[src/rtl/fifo_rd_pkg.sv]
`default_nettype none
// ============================================================================
// Module      : fifo_rd_pkg
// Description : Shared types and constants for the FIFO read-side streamer.
//               Defines the streamer FSM state encoding, the skid buffer
//               depth and the width of the buffer occupancy count.
// Revision    : 1.0 - initial release
// ============================================================================
package fifo_rd_pkg;

    typedef enum logic [1:0] {
        IDLE  = 2'd0,
        RUN   = 2'd1,
        DRAIN = 2'd2
    } rd_state_t;

    localparam int SKID_DEPTH = 2;
    // Occupancy must represent 0..SKID_DEPTH inclusive.
    localparam int OCC_W      = $clog2(SKID_DEPTH + 1);

endpackage
`default_nettype wire

[src/rtl/fifo_rd_skid.sv]
`default_nettype none
// ============================================================================
// Module      : fifo_rd_skid
// Description : Two-entry in-order skid buffer. Entry 0 is always the head;
//               a pop shifts entry 1 down. Push and pop in the same cycle
//               keep the occupancy unchanged while preserving order.
// Ports       : clk, rst    - clock, asynchronous active-high reset
//               clear       - drop all entries (priority over push/pop)
//               push, din   - write din at the tail
//               pop         - remove the head (only when occ != 0)
//               head        - current head word
//               occ         - number of valid entries, 0..2
// Revision    : 1.0 - initial release
// ============================================================================
module fifo_rd_skid
    import fifo_rd_pkg::*;
#(
    parameter int DW = 8
) (
    input  logic             clk,
    input  logic             rst,
    input  logic             clear,
    input  logic             push,
    input  logic [DW-1:0]    din,
    input  logic             pop,
    output logic [DW-1:0]    head,
    output logic [OCC_W-1:0] occ
);

    localparam logic [OCC_W-1:0] C_OCC0 = OCC_W'(0);
    localparam logic [OCC_W-1:0] C_OCC1 = OCC_W'(1);
    localparam logic [OCC_W-1:0] C_FULL = OCC_W'(SKID_DEPTH);

    logic [DW-1:0]    r_ent0;
    logic [DW-1:0]    r_ent1;
    logic [OCC_W-1:0] r_occ;

    always_ff @(posedge clk or posedge rst) begin
        if (rst) begin
            r_ent0 <= '0;
            r_ent1 <= '0;
            r_occ  <= '0;
        end else if (clear) begin
            r_occ <= '0;
        end else begin
            case ({push, pop})
                2'b10: begin
                    if (r_occ == C_OCC0) begin
                        r_ent0 <= din;
                        r_occ  <= C_OCC1;
                    end else if (r_occ == C_OCC1) begin
                        r_ent1 <= din;
                        r_occ  <= C_FULL;
                    end
                    // A push into a full buffer cannot occur: the read
                    // enable reserves a slot before the word is requested.
                end
                2'b01: begin
                    if (r_occ != C_OCC0) begin
                        r_ent0 <= r_ent1;
                        r_occ  <= r_occ - C_OCC1;
                    end
                end
                2'b11: begin
                    if (r_occ == C_OCC1) begin
                        r_ent0 <= din;
                    end else if (r_occ == C_FULL) begin
                        r_ent0 <= r_ent1;
                        r_ent1 <= din;
                    end else begin
                        // Pop of an empty buffer is a no-op; keep the push.
                        r_ent0 <= din;
                        r_occ  <= C_OCC1;
                    end
                end
                default: ;
            endcase
        end
    end

    assign head = r_ent0;
    assign occ  = r_occ;

endmodule
`default_nettype wire

[src/rtl/fifo_rd_streamer.sv]
`default_nettype none
// ============================================================================
// Module      : fifo_rd_streamer
// Description : Read-side drain stage for a dual-clock FIFO. Issues FIFO
//               reads while a slot is guaranteed for the word one cycle
//               later, buffers words in a 2-entry skid buffer and presents
//               them as a valid/ready stream. Keeps saturating transfer and
//               stall counters.
// Ports       : clk, rst             - clock, asynchronous active-high reset
//               enable, flush        - read enable, level-sensitive discard
//               fifo_empty/dout/re   - FIFO read interface (1-cycle latency)
//               m_valid/ready/data   - output stream
//               busy                 - FSM not in IDLE
//               xfer_cnt, stall_cnt  - saturating statistics
// Revision    : 1.0 - initial release
// ============================================================================
module fifo_rd_streamer
    import fifo_rd_pkg::*;
#(
    parameter int DW    = 8,
    parameter int CNT_W = 16
) (
    input  logic             clk,
    input  logic             rst,
    input  logic             enable,
    input  logic             flush,
    input  logic             fifo_empty,
    input  logic [DW-1:0]    fifo_dout,
    output logic             fifo_re,
    output logic             m_valid,
    input  logic             m_ready,
    output logic [DW-1:0]    m_data,
    output logic             busy,
    output logic [CNT_W-1:0] xfer_cnt,
    output logic [CNT_W-1:0] stall_cnt
);

    rd_state_t        r_state;
    logic             r_infl;
    logic [CNT_W-1:0] r_xfer;
    logic [CNT_W-1:0] r_stall;

    logic [OCC_W-1:0] w_occ;
    logic             w_pop;
    logic             w_push;
    logic [2:0]       w_level;
    logic [2:0]       w_limit;
    logic             w_pending;

    assign m_valid   = (w_occ != '0);
    assign w_pop     = m_valid & m_ready;
    assign w_push    = r_infl & ~flush;
    assign w_level   = 3'(w_occ) + 3'(r_infl);
    assign w_pending = (w_level != 3'd0);
    // occ + infl - pop < DEPTH, rearranged to avoid unsigned underflow.
    assign w_limit   = 3'(SKID_DEPTH) + 3'(w_pop);
    // Gated by rst so the output sits at zero for the whole reset interval.
    assign fifo_re   = ~rst & enable & ~flush & ~fifo_empty & (w_level < w_limit);

    fifo_rd_skid #(
        .DW (DW)
    ) u_skid (
        .clk   (clk),
        .rst   (rst),
        .clear (flush),
        .push  (w_push),
        .din   (fifo_dout),
        .pop   (w_pop),
        .head  (m_data),
        .occ   (w_occ)
    );

    always_ff @(posedge clk or posedge rst) begin
        if (rst) begin
            r_infl <= 1'b0;
        end else begin
            r_infl <= fifo_re;
        end
    end

    always_ff @(posedge clk or posedge rst) begin
        if (rst) begin
            r_state <= IDLE;
        end else if (flush) begin
            r_state <= enable ? RUN : IDLE;
        end else begin
            case (r_state)
                IDLE:    if (enable) r_state <= RUN;
                RUN:     if (!enable) r_state <= w_pending ? DRAIN : IDLE;
                DRAIN: begin
                    if (enable)          r_state <= RUN;
                    else if (!w_pending) r_state <= IDLE;
                end
                default: r_state <= IDLE;
            endcase
        end
    end

    always_ff @(posedge clk or posedge rst) begin
        if (rst) begin
            r_xfer  <= '0;
            r_stall <= '0;
        end else begin
            if (w_pop && (r_xfer != '1)) begin
                r_xfer <= r_xfer + 1'b1;
            end
            if (m_valid && !m_ready && (r_stall != '1)) begin
                r_stall <= r_stall + 1'b1;
            end
        end
    end

    assign busy      = (r_state != IDLE);
    assign xfer_cnt  = r_xfer;
    assign stall_cnt = r_stall;

endmodule
`default_nettype wire

[config.mk]
export PLATFORM = asap7
export DESIGN_NAME = fifo_rd_streamer
export DESIGN_NICKNAME = d
export VERILOG_FILES = /design/src/rtl/fifo_rd_pkg.sv /design/src/rtl/fifo_rd_skid.sv /design/src/rtl/fifo_rd_streamer.sv
export SDC_FILE = /design/constraint.sdc
export NUM_CORES = 1
export LEC_CHECK = 0
export ABC_CLOCK_PERIOD_IN_PS = 330
export BUFFER_PORTS_ARGS = -buffer_cell BUFx2_ASAP7_75t_R
export CAP_MARGIN = 25
export CORE_AREA = 2 2 11.2 11.4
export CORNER = TC
export CTS_BUF_LIST = BUFx16f_ASAP7_75t_R
export DETAILED_ROUTE_END_ITERATION = 7
export DIE_AREA = 0 0 13.2 13.4
export PLACE_DENSITY = 0.79
export SLEW_MARGIN = 30
export SYNTH_ARGS = -nofsm -noshare
export SYNTH_HDL_FRONTEND = slang
export SYNTH_SLANG_ARGS = --single-unit
[constraint.sdc]
# times in ps, capacitances in fF
create_clock -name clk -period 330 [get_ports clk]
set_input_delay 33 -clock clk [delete_from_list [all_inputs] [get_ports clk]]
set_output_delay 33 -clock clk [all_outputs]
set_load 1 [all_outputs]
* Yosys cells after proc, flatten, opt, wreduce, memory -nomap -nowiden *
Index checks and enable logic that the tools add are counted.

storage, ports and cells
  flip-flop bits (word level) = 53
  input port bits = 14
  output and inout bits = 43
  logic and storage cells = 85

operators by class
  $add $sub $neg = 5
  magnitude comparators = 1
  equal/unequal tests = 22
  multiplexer cells = 25
  bitwise operators = 9
  reductions and logical operators = 16

operator list
  cell                     number
  $mux W8                  8
  $add A16 B1 Y16 const B  2
  $ne A16 B16 Y1 const B   2
  $mux W2                  12
  $pmux W8 S3              1
  $pmux W8 S2              1
  $ne A3 B3 Y1 const B     4
  $pmux W2 S3              2
  $eq A2 B2 Y1 const B     4
  $ne A2 B1 Y1 const B     4
  $and A1 B1 Y1            6
  $eq A2 B1 Y1 const B     3
  $reduce_and A6 Y1        1
  $reduce_bool A2 Y1       3
  $reduce_bool A3 Y1       2
  $reduce_and A5 Y1        1
  $logic_not A2 Y1         2
  $ne A2 B2 Y1 const B     2
  $ne A4 B2 Y1 const B     1
  $ne A4 B4 Y1 const B     1
  $reduce_and A4 Y1        1
  $reduce_bool A4 Y1       1
  $add A2 B1 Y3            1
  $add A2 B1 Y3 const A    1
  8 further kinds          12

* Logic depth before layout (Yosys ltp) *
Gate-level depths: netlist of the first run.

  word-level depth = 6
  mapped depth = 7
  mapped depth without buffers = 5

* Hierarchy *
From an unflattened synthesis of the first run, not the netlist that was laid out.

second synthesis, totals
  cells, all modules = 299
  area total of the unflattened synthesis = 44.469 um2

modules (own cells, without submodules)
  module            instances  cells an instance  area an instance (um2)  sequential area each (um2)
  fifo_rd_streamer  1          184                27.338                  13.268
  fifo_rd_skid      1          115                17.132                  6.823

* Worst setup path before layout of the first run *
Ideal clock, no wire load.

  kind = input -> output
  start point = in rst
  end point = out fifo_re
  arrival time = 264.7 ps
  data required time = 297.0 ps
  path slack = 32.3 ps
  cell stages on the path = 2
  path buffers = 0
  cell sequence = INVx1 AND5x1

on the way
  cells in the longest elaborated chain, start to end = 5

RTL lines
  item                        line                    text
  start: declaration          fifo_rd_streamer.sv:24  input logic rst,
  $not A1 Y1                  fifo_rd_streamer.sv:58  assign fifo_re = ~rst & enable & ~flush & ~fifo_empty & (w_level < w_limit);
  $and A1 B1 Y1 (4 in a row)  fifo_rd_streamer.sv:58
  end: declaration            fifo_rd_streamer.sv:29  output logic fifo_re,

No other way between the ends.

* Worst setup path in the final report of the first run *
  start point = reg r_infl
  end point = out fifo_re

on the way
  cells in the longest elaborated chain, start to end = 3

RTL lines
  item                      line                    text
  start: declaration        fifo_rd_streamer.sv:39  logic r_infl;
  start signal: assignment  fifo_rd_streamer.sv:77  r_infl <= fifo_re;
  $add A2 B1 Y3             fifo_rd_streamer.sv:53  assign w_level = 3'(w_occ) + 3'(r_infl);
  $lt A3 B3 Y1              fifo_rd_streamer.sv:58
  $and A1 B1 Y1             fifo_rd_streamer.sv:58

No other way between the ends.

==> impl_metrics.yaml, run 1 <==
outcome:
  outcome: "completed"
route:
  num_vias: 3083
  wire_per_inst_um: 1.77
  postRouteAntennaNets: 0
  routed_wl_um: 857
  dr.pass1.iters: 3
  avgViaCountPerCell: 6.38
  drc_errors: 0
  drt_first_iter_violations: 61
die:
  chipHeight_um: 13.4
  start_util_pct: 55.2
  rows: 34
  die_w_um: 13.2
  die-area_sq_um: 177
  num_io_pins: 57
  core_sq_um: 83.8
cts:
  cts_tree: "done"
  cts_root_buffer: "BUFx16f"
  clk_latency_ps: 43
  clock_path_buffers: 2
  cts-resized-gates: 0
  clock-sinks: 53
  clk_pin_slew_ps: 13
  cts_hold_buf: 0
  cts_buffers: 5
  cts_setup_buffers: 0
  htree_levels: 2
critical_path:
  worstPathCellList: "OA21x2 > AO21x1 > AND5x1 > BUFx2"
  cp.arrival_ps: 259
  r2r_slack_ps: 38
  crit_slowest_cell: "DFFASRHQNx1"
  cp_max_fo: 11
  cp_top_family: "flip-flops"
  path_class: "reg2out"
  crit_path_end_kind: "output pin"
  critPathRequiredTime_ps: 297
  startpoint_type: "flip-flop"
  cp.buffers_inverters: 1
  slowest_delay_ps: 95
sta:
  final-setup-viol-count: 0
  finalCritPeriodShare_pct: 88.6
  hold_viol: 0
  fmax_mhz: 3420
  maxSlewViolCount: 0
  max_slew_margin_pct: 46.8
  tightest_slew_ps: 170
  rsz0062_at_grt: "no"
  tns_ps: 0
  fin_worst_skew_ps: 4.39
  period_needed_ps: 292
  setup_ws_ps: 37.5
synthesis:
  yosys.area_share.simple_pct: 16.8
  syn_inst: 306
  synth_xor_xnor_area_share_pct: 8.80
  yosysUniqueCellTypes: 31
  yosys.area_share.adder_pct: 0
  synth_warnings: 1
  synth.cell_area_sq_um: 46.2
  synth_comb_area_leader: "compound AO/OA/AOI/OAI gates"
  syn_area_per_cell_sq_um: 0.151
  ys_seq_area_share_pct: 43.5
  synth_compound_area_share_pct: 21.3
  synth-seq-cells: 53
finish:
  multi_input_area_sq_um: 21.7
  drive_above_1_share_pct: 34.9
  synthToLayoutAreaGrowth_pct: 20.7
  fillers: 447
  regArea_sq_um: 20.1
  antenna_cells: 0
  fin_nets: 429
placed_design:
  portBuffers: 56
  gp_congestion: 0.572
  dp_slack_ps: 37.2
  dp_hpwl_um: 663
hold_path:
  hold_path.class: "in2reg"
global_route:
  grt.total_usage_pct: 5.79
  use_m3_pct: 11.4
  grt_pass1_vias: 2884
  grt_use_m2_pct: 13.1
  busiest_layer: "M2"
  grt_max_degree: 54
  grt_pass1_wl_um: 1390
  grtUsagem4_pct: 2.45
  grt_overflow: 0
power:
  p_leak_nw: 38.1
  ir_worst_vdd_mv: 3.64
  p_per_area_nw_per_um2: 9480
job:
  max-cap-violations: 0
[synthesized netlist by cell type]
cell type	number	area share, %
XNOR2x1	4	1.5
AO211x2	8	4.0
OR4x1	25	5.5
AO21x1	16	3.0
OR2x2	8	1.5
BUFx2	13	2.0
NAND2x1	7	1.3
BUFx4f	3	0.76
XNOR2x2	20	6.9
TIEHIx1	1	0.095
BUFx6f	2	0.63
OR4x2	1	0.25
AO21x2	1	0.22
NOR2x1	6	1.1
AOI21x1	4	1.0
AOI211x1	3	1.1
OR3x1	13	2.5
AO31x2	8	4.0
NOR3x1	4	1.4
OA21x2	15	3.3
INVx2	1	0.13
AND2x2	4	0.76
XOR2x2	1	0.35
INVx1	63	6.0
OA211x2	2	0.50
DFFASRHQNx1	53	43
AND4x1	2	0.44
OAI21x1	2	0.50
AND5x1	2	0.50
OR5x1	6	1.5
AOI221x1	8	3.5
[registers in the layout, indices dropped and copies added (netlist names)]
register / count
stall_cnt: 16
r_infl: 1
u_skid.occ: 2
u_skid.head: 8
xfer_cnt: 16
u_skid.r_ent1: 8
r_state: 2
[cell type report]
| type | instances | share of cell area (%) |
|---|---|---|
| repair buffers | 68 | 9.20 |
| inverters | 64 | 5.07 |
| clock inverters | 2 | 0.261 |
| clock buffers | 5 | 2.87 |
| tie cells | 53 | 4.15 |
| well taps | 68 | 3.55 |
| flip-flops and latches | 53 | 36.0 |
| multi-input cells | 170 | 38.9 |
[worst paths after layout]
check | startpoint | to | depth (start not counted)
hold reg to reg | stall_cnt[15] | stall_cnt[15] | 1
setup / recovery | r_infl | fifo_re | 4
setup reg to reg | u_skid.occ[1] | u_skid.head[3] | 6
hold / removal | enable | r_state[0] | 2
min in group asynchronous | rst | u_skid.head[0] | 3
max in group asynchronous | rst | xfer_cnt[15] | 3
[per-layer routing]
layer	share of wire, %	wire (um)
M7	0	0
M5	2.8	24
M2	41	351
M6	0	0
M4	8.6	74
M3	47	407
[placed cells by master (no fill, tap or decap), types with 3 or more instances in the layout]
cell,instances
AOI211x1,3
TIEHIx1,53
NOR3x1,4
INVx1,62
OR4x1,25
BUFx2,56
AOI21x1,4
OA21x2,15
AO21x1,16
DFFASRHQNx1,53
AOI221x1,8
AO31x2,8
BUFx3,12
BUFx16f,5
XNOR2x1,4
NAND2x1,7
OR5x1,6
NOR2x1,6
OR2x2,8
XNOR2x2,20
OR3x1,13
AND2x2,4
AO211x2,8
INVx2,3
[logic make-up after synthesis]
| family | Yosys count |
|---|---|
| buffers and inverters | 82 |
| and+or+nand+nor | 78 |
| AOI/OAI and AO/OA | 67 |
| DFF | 53 |
| xor gates and xnor gates | 25 |
| other | 1 |
[through the flow]
stage / cells / total power, mW / hold WS (ps) / instance area [sq um] / util (%)
after global routing: 483 / 0.548 / 12.7 / 55.8 / 66.6
after floorplan: 358 / 0.306 / 35.9 / 48.5 / -
after detailed placement: 476 / 0.357 / 56.8 / 54.0 / 64.5
after global placement: 476 / 0.355 / 56.3 / 54.0 / 64.5
final: 483 / 0.529 / 11.9 / 55.8 / 66.6
after CTS: 483 / 0.533 / 12.2 / 55.8 / 66.6
[power by group]
group / internal, mW / switching (mW)
Combinational: 0.0707 / 0.0688
Clock: 0.107 / 0.0688
Sequential: 0.189 / 0.0241
No activity file was read; power rests on OpenSTA's default activity.
==> inputs of run 2 (changes only) <==
--- a/config.mk
+++ b/config.mk
@@ -15,2 +15,3 @@
 export DIE_AREA = 0 0 13.2 13.4
+export GPL_TIMING_DRIVEN = 0
 export PLACE_DENSITY = 0.79
==> constraint.sdc (replaced) <==
# times in ps, capacitances in fF
create_clock -name clk -period 330 [get_ports clk]
set_input_delay 49.5 -clock clk [delete_from_list [all_inputs] [get_ports clk]]
set_output_delay 49.5 -clock clk [all_outputs]
set_load 1 [all_outputs]
==> run 2 against run 1 <==
  * First-iteration DRC count shrank 3.3%
  * Register-to-register slack lost 5 ps
  * Hold slack gained 16 ps
  * Maximum frequency shrank 2.6%
  * Sequential cell count is the same
  * Clock-buffer cell count is the same
  * Final cell count grew 1.9%
  * Sequential power is essentially flat
  * Power shrank 0.69%
  * Cell area grew 1.8%
==> impl_metrics.yaml, run 2 (synthesis gave the netlist of run 1 again) <==
outcome:
  outcome: "completed"
critical_path:
  worstPathCellList: "BUFx2 > OA21x2 > AO21x1 > AND5x1 > BUFx2"
  cp.depth: 5
  cp_max_fo: 10
  cp.buffers_inverters: 2
  r2r-end: "stall_cnt[15]"
  cp_top_family: "buffers and inverters"
  worstReg2RegStart: "stall_cnt[0]"
  critPathRequiredTime_ps: 281
  cp.arrival_ps: 251
  crit_path_frequent_cell: "BUFx2"
  crit_path_end_kind: "output pin"
  r2r_slack_ps: 33
  startpoint_type: "flip-flop"
  crit_slowest_cell: "DFFASRHQNx1"
  crit_end: "fifo_re"
  path_class: "reg2out"
  reg2regPathDepth: 5
  slowest_delay_ps: 58
  timing.critical_path.from: "r_infl"
die:
  chipHeight_um: 13.4
  die-area_sq_um: 177
  core_sq_um: 83.8
  num_io_pins: 57
  rows: 34
  start_util_pct: 55.2
  die_w_um: 13.2
route:
  drc_errors: 0
  routed_wl_um: 877
  postRouteAntennaNets: 0
  drt_first_iter_violations: 59
  wire_per_inst_um: 1.78
  num_vias: 3145
  avgViaCountPerCell: 6.39
  dr.pass1.iters: 2
sta:
  final-setup-viol-count: 0
  max_slew_margin_pct: 71.6
  fmax_mhz: 3330
  tns_ps: 0
  rsz0062_at_grt: "no"
  setup_ws_ps: 29.8
  maxSlewViolCount: 0
  hold_viol: 0
  fin_worst_skew_ps: 3.65
  tightest_slew_ps: 91.0
  period_needed_ps: 300
  finalCritPeriodShare_pct: 91.0
global_route:
  grt_pass1_vias: 2855
  grt_max_degree: 22
  grt_overflow: 0
  grt.total_usage_pct: 5.98
  grt_pass1_wl_um: 1420
placed_design:
  portBuffers: 56
  dpl_cell_area_sq_um: 55.0
  dp_cells: 484
  gp_congestion: 0.564
  dp_hpwl_um: 688
  dp_slack_ps: 28.0
finish:
  utilization_pct: 67.8
  layout_common_cells: "BUFx2, INVx1, DFFASRHQNx1, TIEHIx1, OR4x1"
  drive_above_1_share_pct: 36.1
  finalInstanceArea_sq_um: 56.8
  fin_cells: 492
  fin_nets: 437
  regArea_sq_um: 20.1
  final_common_cell: "BUFx2"
  multi_input_area_sq_um: 21.7
  synthToLayoutAreaGrowth_pct: 22.9
  fillers: 454
  antenna_cells: 0
cts:
  clock-sinks: 53
  cts_hold_buf: 0
  cts_root_buffer: "BUFx16f"
  clk_latency_ps: 42
  clk_pin_slew_ps: 14
  cts_buffers: 5
  clock_path_buffers: 2
  cts_setup_buffers: 0
  htree_levels: 2
  cts_tree: "done"
  cts-resized-gates: 0
hold_path:
  hold_path.class: "in2async"
job:
  max-cap-violations: 0
power:
  p_per_area_nw_per_um2: 9240
  ir_worst_vdd_mv: 3.52
  p_leak_nw: 39.9
-- run 2: how the worst min path moves through the flow --
stage	to	depth (start not counted)	start	slack, ps
6_report	u_skid.r_ent1[1]	2	rst	28
3_3_place_gp	stall_cnt[15]	1	stall_cnt[15]	59
5_1_grt	r_state[0]	2	enable	29
4_1_cts	r_state[0]	2	enable	29
2_1_floorplan	r_state[0]	1	enable	52
3_5_place_dp	stall_cnt[15]	1	stall_cnt[15]	62
-- run 2: final cells by class --
cell class              count  share of cell area [%]
repair buffers             58                    7.96
flip-flops and latches     53                    35.4
tie cells                  53                    4.08
inverters                  64                    4.98
plain buffers              18                    2.80
clock inverters             3                   0.308
well taps                  68                    3.49
clock buffers               5                    2.82
multi-input cells         170                    38.2
-- run 2: metal layers --
| metal | wire (um) | track usage, % | share of wire (%) |
|---|---|---|---|
| M3 | 417 | 11.8 | 48 |
| M5 | 27 | 1.49 | 3.1 |
| M4 | 87 | 2.38 | 9.9 |
| M2 | 345 | 13.5 | 39 |
| M7 | 0 | 0 | 0 |
| M6 | 0 | 0 | 0 |
-- run 2: stage by stage --
step / power, mW / hold WS, ps
global placement: 0.350 / 59.3
floorplan: 0.306 / 52.4
CTS: 0.531 / 28.8
global route: 0.544 / 29.0
detailed placement: 0.353 / 62.0
finish: 0.525 / 27.9
-- run 2: power by group --
group / switching (mW) / internal (mW) / total, mW
Sequential: 0.0270 / 0.189 / 0.216
Clock: 0.0696 / 0.107 / 0.177
Combinational: 0.0639 / 0.0681 / 0.132
Total: 0.160 / 0.365 / 0.525
==> inputs of run 3 (changes only) <==
--- a/config.mk
+++ b/config.mk
@@ -10,3 +10,5 @@
 export CAP_MARGIN = 25
-export CORE_AREA = 2 2 11.2 11.4
+export CELL_PAD_IN_SITES_DETAIL_PLACEMENT = 0
+export CELL_PAD_IN_SITES_GLOBAL_PLACEMENT = 1
+export CORE_AREA = 2 2 12.2 12.4
 export CORNER = TC
@@ -14,5 +16,5 @@
 export DETAILED_ROUTE_END_ITERATION = 7
-export DIE_AREA = 0 0 13.2 13.4
+export DIE_AREA = 0 0 14.2 14.4
 export GPL_TIMING_DRIVEN = 0
-export PLACE_DENSITY = 0.79
+export PLACE_DENSITY_LB_ADDON = 0.1
 export SLEW_MARGIN = 30
==> constraint.sdc (replaced) <==
# times in ps, capacitances in fF
create_clock -name clk -period 330 [get_ports clk]
set_input_delay 16.5 -clock clk [delete_from_list [all_inputs] [get_ports clk]]
set_output_delay 16.5 -clock clk [all_outputs]
set_load 1 [all_outputs]
==> run 3 against run 2 <==
  * Sequential cell count unchanged
  * Core utilization decreased by 11 points
  * Maximum frequency increased by 0.53%
==> impl_metrics.yaml, run 3 (synthesis gave the netlist of run 1 again) <==
outcome:
  outcome: "completed"
critical_path:
  startpoint_type: "flip-flop"
  worstReg2RegStart: "stall_cnt[0]"
  cp.arrival_ps: 320
  timing.critical_path.from: "stall_cnt[0]"
  crit_path_end_kind: "flip-flop"
  critPathRequiredTime_ps: 352
  path_class: "reg2reg"
  cp_max_fo: 8
finish:
  antenna_cells: 0
  regArea_sq_um: 20.1
  fin_nets: 439
  drive_above_1_share_pct: 36.4
  fin_cells: 500
  final_common_cell: "BUFx2"
  multi_input_area_sq_um: 21.7
  finalInstanceArea_sq_um: 57.2
  synthToLayoutAreaGrowth_pct: 23.7
  fillers: 585
  layout_common_cells: "BUFx2, INVx1, DFFASRHQNx1, TIEHIx1, OR4x1"
placed_design:
  dp_slack_ps: 27.9
  portBuffers: 56
  dp_hpwl_um: 715
  gp_congestion: 0.552
  dpl_cell_area_sq_um: 55.3
  dp_cells: 490
die:
  start_util_pct: 45.8
  num_io_pins: 57
  rows: 37
  core_sq_um: 101
  die_w_um: 14.2
  die-area_sq_um: 204
  chipHeight_um: 14.4
cts:
  cts_buffers: 5
  htree_levels: 2
  cts_tree: "done"
  clk_pin_slew_ps: 12
  clock_path_buffers: 2
  clock-sinks: 53
  cts_root_buffer: "BUFx16f"
  cts-resized-gates: 0
  clk_latency_ps: 41
route:
  postRouteAntennaNets: 0
  routed_wl_um: 911
  wire_per_inst_um: 1.82
  num_vias: 3114
  avgViaCountPerCell: 6.23
  drc_errors: 0
  dr.pass1.iters: 2
  drt_first_iter_violations: 58
sta:
  fin_worst_skew_ps: 2.54
  rsz0062_at_grt: "no"
  tightest_slew_ps: 94.2
  period_needed_ps: 299
  finalCritPeriodShare_pct: 90.5
  hold_viol: 0
  maxSlewViolCount: 0
  max_slew_margin_pct: 70.6
  final-setup-viol-count: 0
  setup_ws_ps: 31.4
  fmax_mhz: 3350
power:
  p_per_area_nw_per_um2: 9230
  p_leak_nw: 40.1
  total_power_mw: 0.528
  ir_worst_vdd_mv: 3.34
global_route:
  grt_max_degree: 20
  grt.total_usage_pct: 5.58
  grt_pass1_vias: 2991
  grt_pass1_wl_um: 1500
  grt_overflow: 0
job:
  max-cap-violations: 0
hold_path:
  worstHoldStart: "fifo_empty"
  hold_path.class: "in2reg"
[run 3: cell types whose count changed in the layout (fill, tap and decap cells not counted), sizes merged]
| cell | delta |
|---|---|
| BUF | +2 |
[run 3: what timing repair did]
action                                  in CTS  in global routing
setup buffers                                0                  0
hold buffers                                 2                  0
endpoints found under the setup margin       0                  0
endpoints found under the hold margin       18                  0
[run 3: per-stage QoR]
step / utilization [%] / TNS [ps] / hold slack (ps)
2_1_floorplan: - / 0 / 19.4
5_1_grt: 56.7 / 0 / 3.88
6_report: 56.7 / 0 / 4.33
3_5_place_dp: 54.8 / 0 / 39.7
3_3_place_gp: 54.3 / -34.8 / 42.0
4_1_cts: 56.7 / 0 / 3.00
[run 3: where the power goes]
group | internal, mW | switching, mW | leakage (nW)
combinational | 0.0685 | 0.0646 | 28.4
clock | 0.107 | 0.0709 | 2.71
sequential | 0.189 | 0.0274 | 9.04
total | 0.365 | 0.163 | 40.1
[run 3: routing by layer]
| layer | GRT usage [%] | vias to the layer above | wire [um] | share of wire (%) |
|---|---|---|---|---|
| M1 | - | 1213 | - | - |
| M2 | 12.6 | 1733 | 363 | 40 |
| M3 | 10.9 | 132 | 450 | 49 |
| M4 | 2.43 | 36 | 72 | 7.9 |
| M5 | 1.34 | 0 | 26 | 2.9 |
| M6 | 0 | 0 | 0 | 0 |
| M7 | 0 | - | 0 | 0 |
[run 3: final cells by class]
| type | count | area share, % |
|---|---|---|
| Inverter | 64 | 4.95 |
| Multi-Input combinational cell | 170 | 37.9 |
| Tap cell | 74 | 3.77 |
| Timing Repair Buffer | 60 | 8.26 |
| Clock buffer | 5 | 2.80 |
| Buffer | 18 | 2.78 |
| Clock inverter | 3 | 0.306 |
| Sequential cell | 53 | 35.1 |
| Tie cell | 53 | 4.05 |
[run 3: path summary, 6_finish.rpt]
path                                   to  depth (start not counted)  slack, ps
max in group asynchronous    xfer_cnt[11]                          4        242
max reg2reg                 stall_cnt[15]                          5         31
min in group asynchronous  u_skid.head[6]                          3         11
max                         stall_cnt[15]                          5         31
min reg2reg                 stall_cnt[15]                          1         59
min                                r_infl                          3          4
[run 3: worst max-delay path, stage by stage (launching register included)]
cell	delay [ps]
DFFASRHQNx1	80
OR4x1	58
OR5x1	55
BUFx6f	24
OR5x1	49
NAND2x1	12
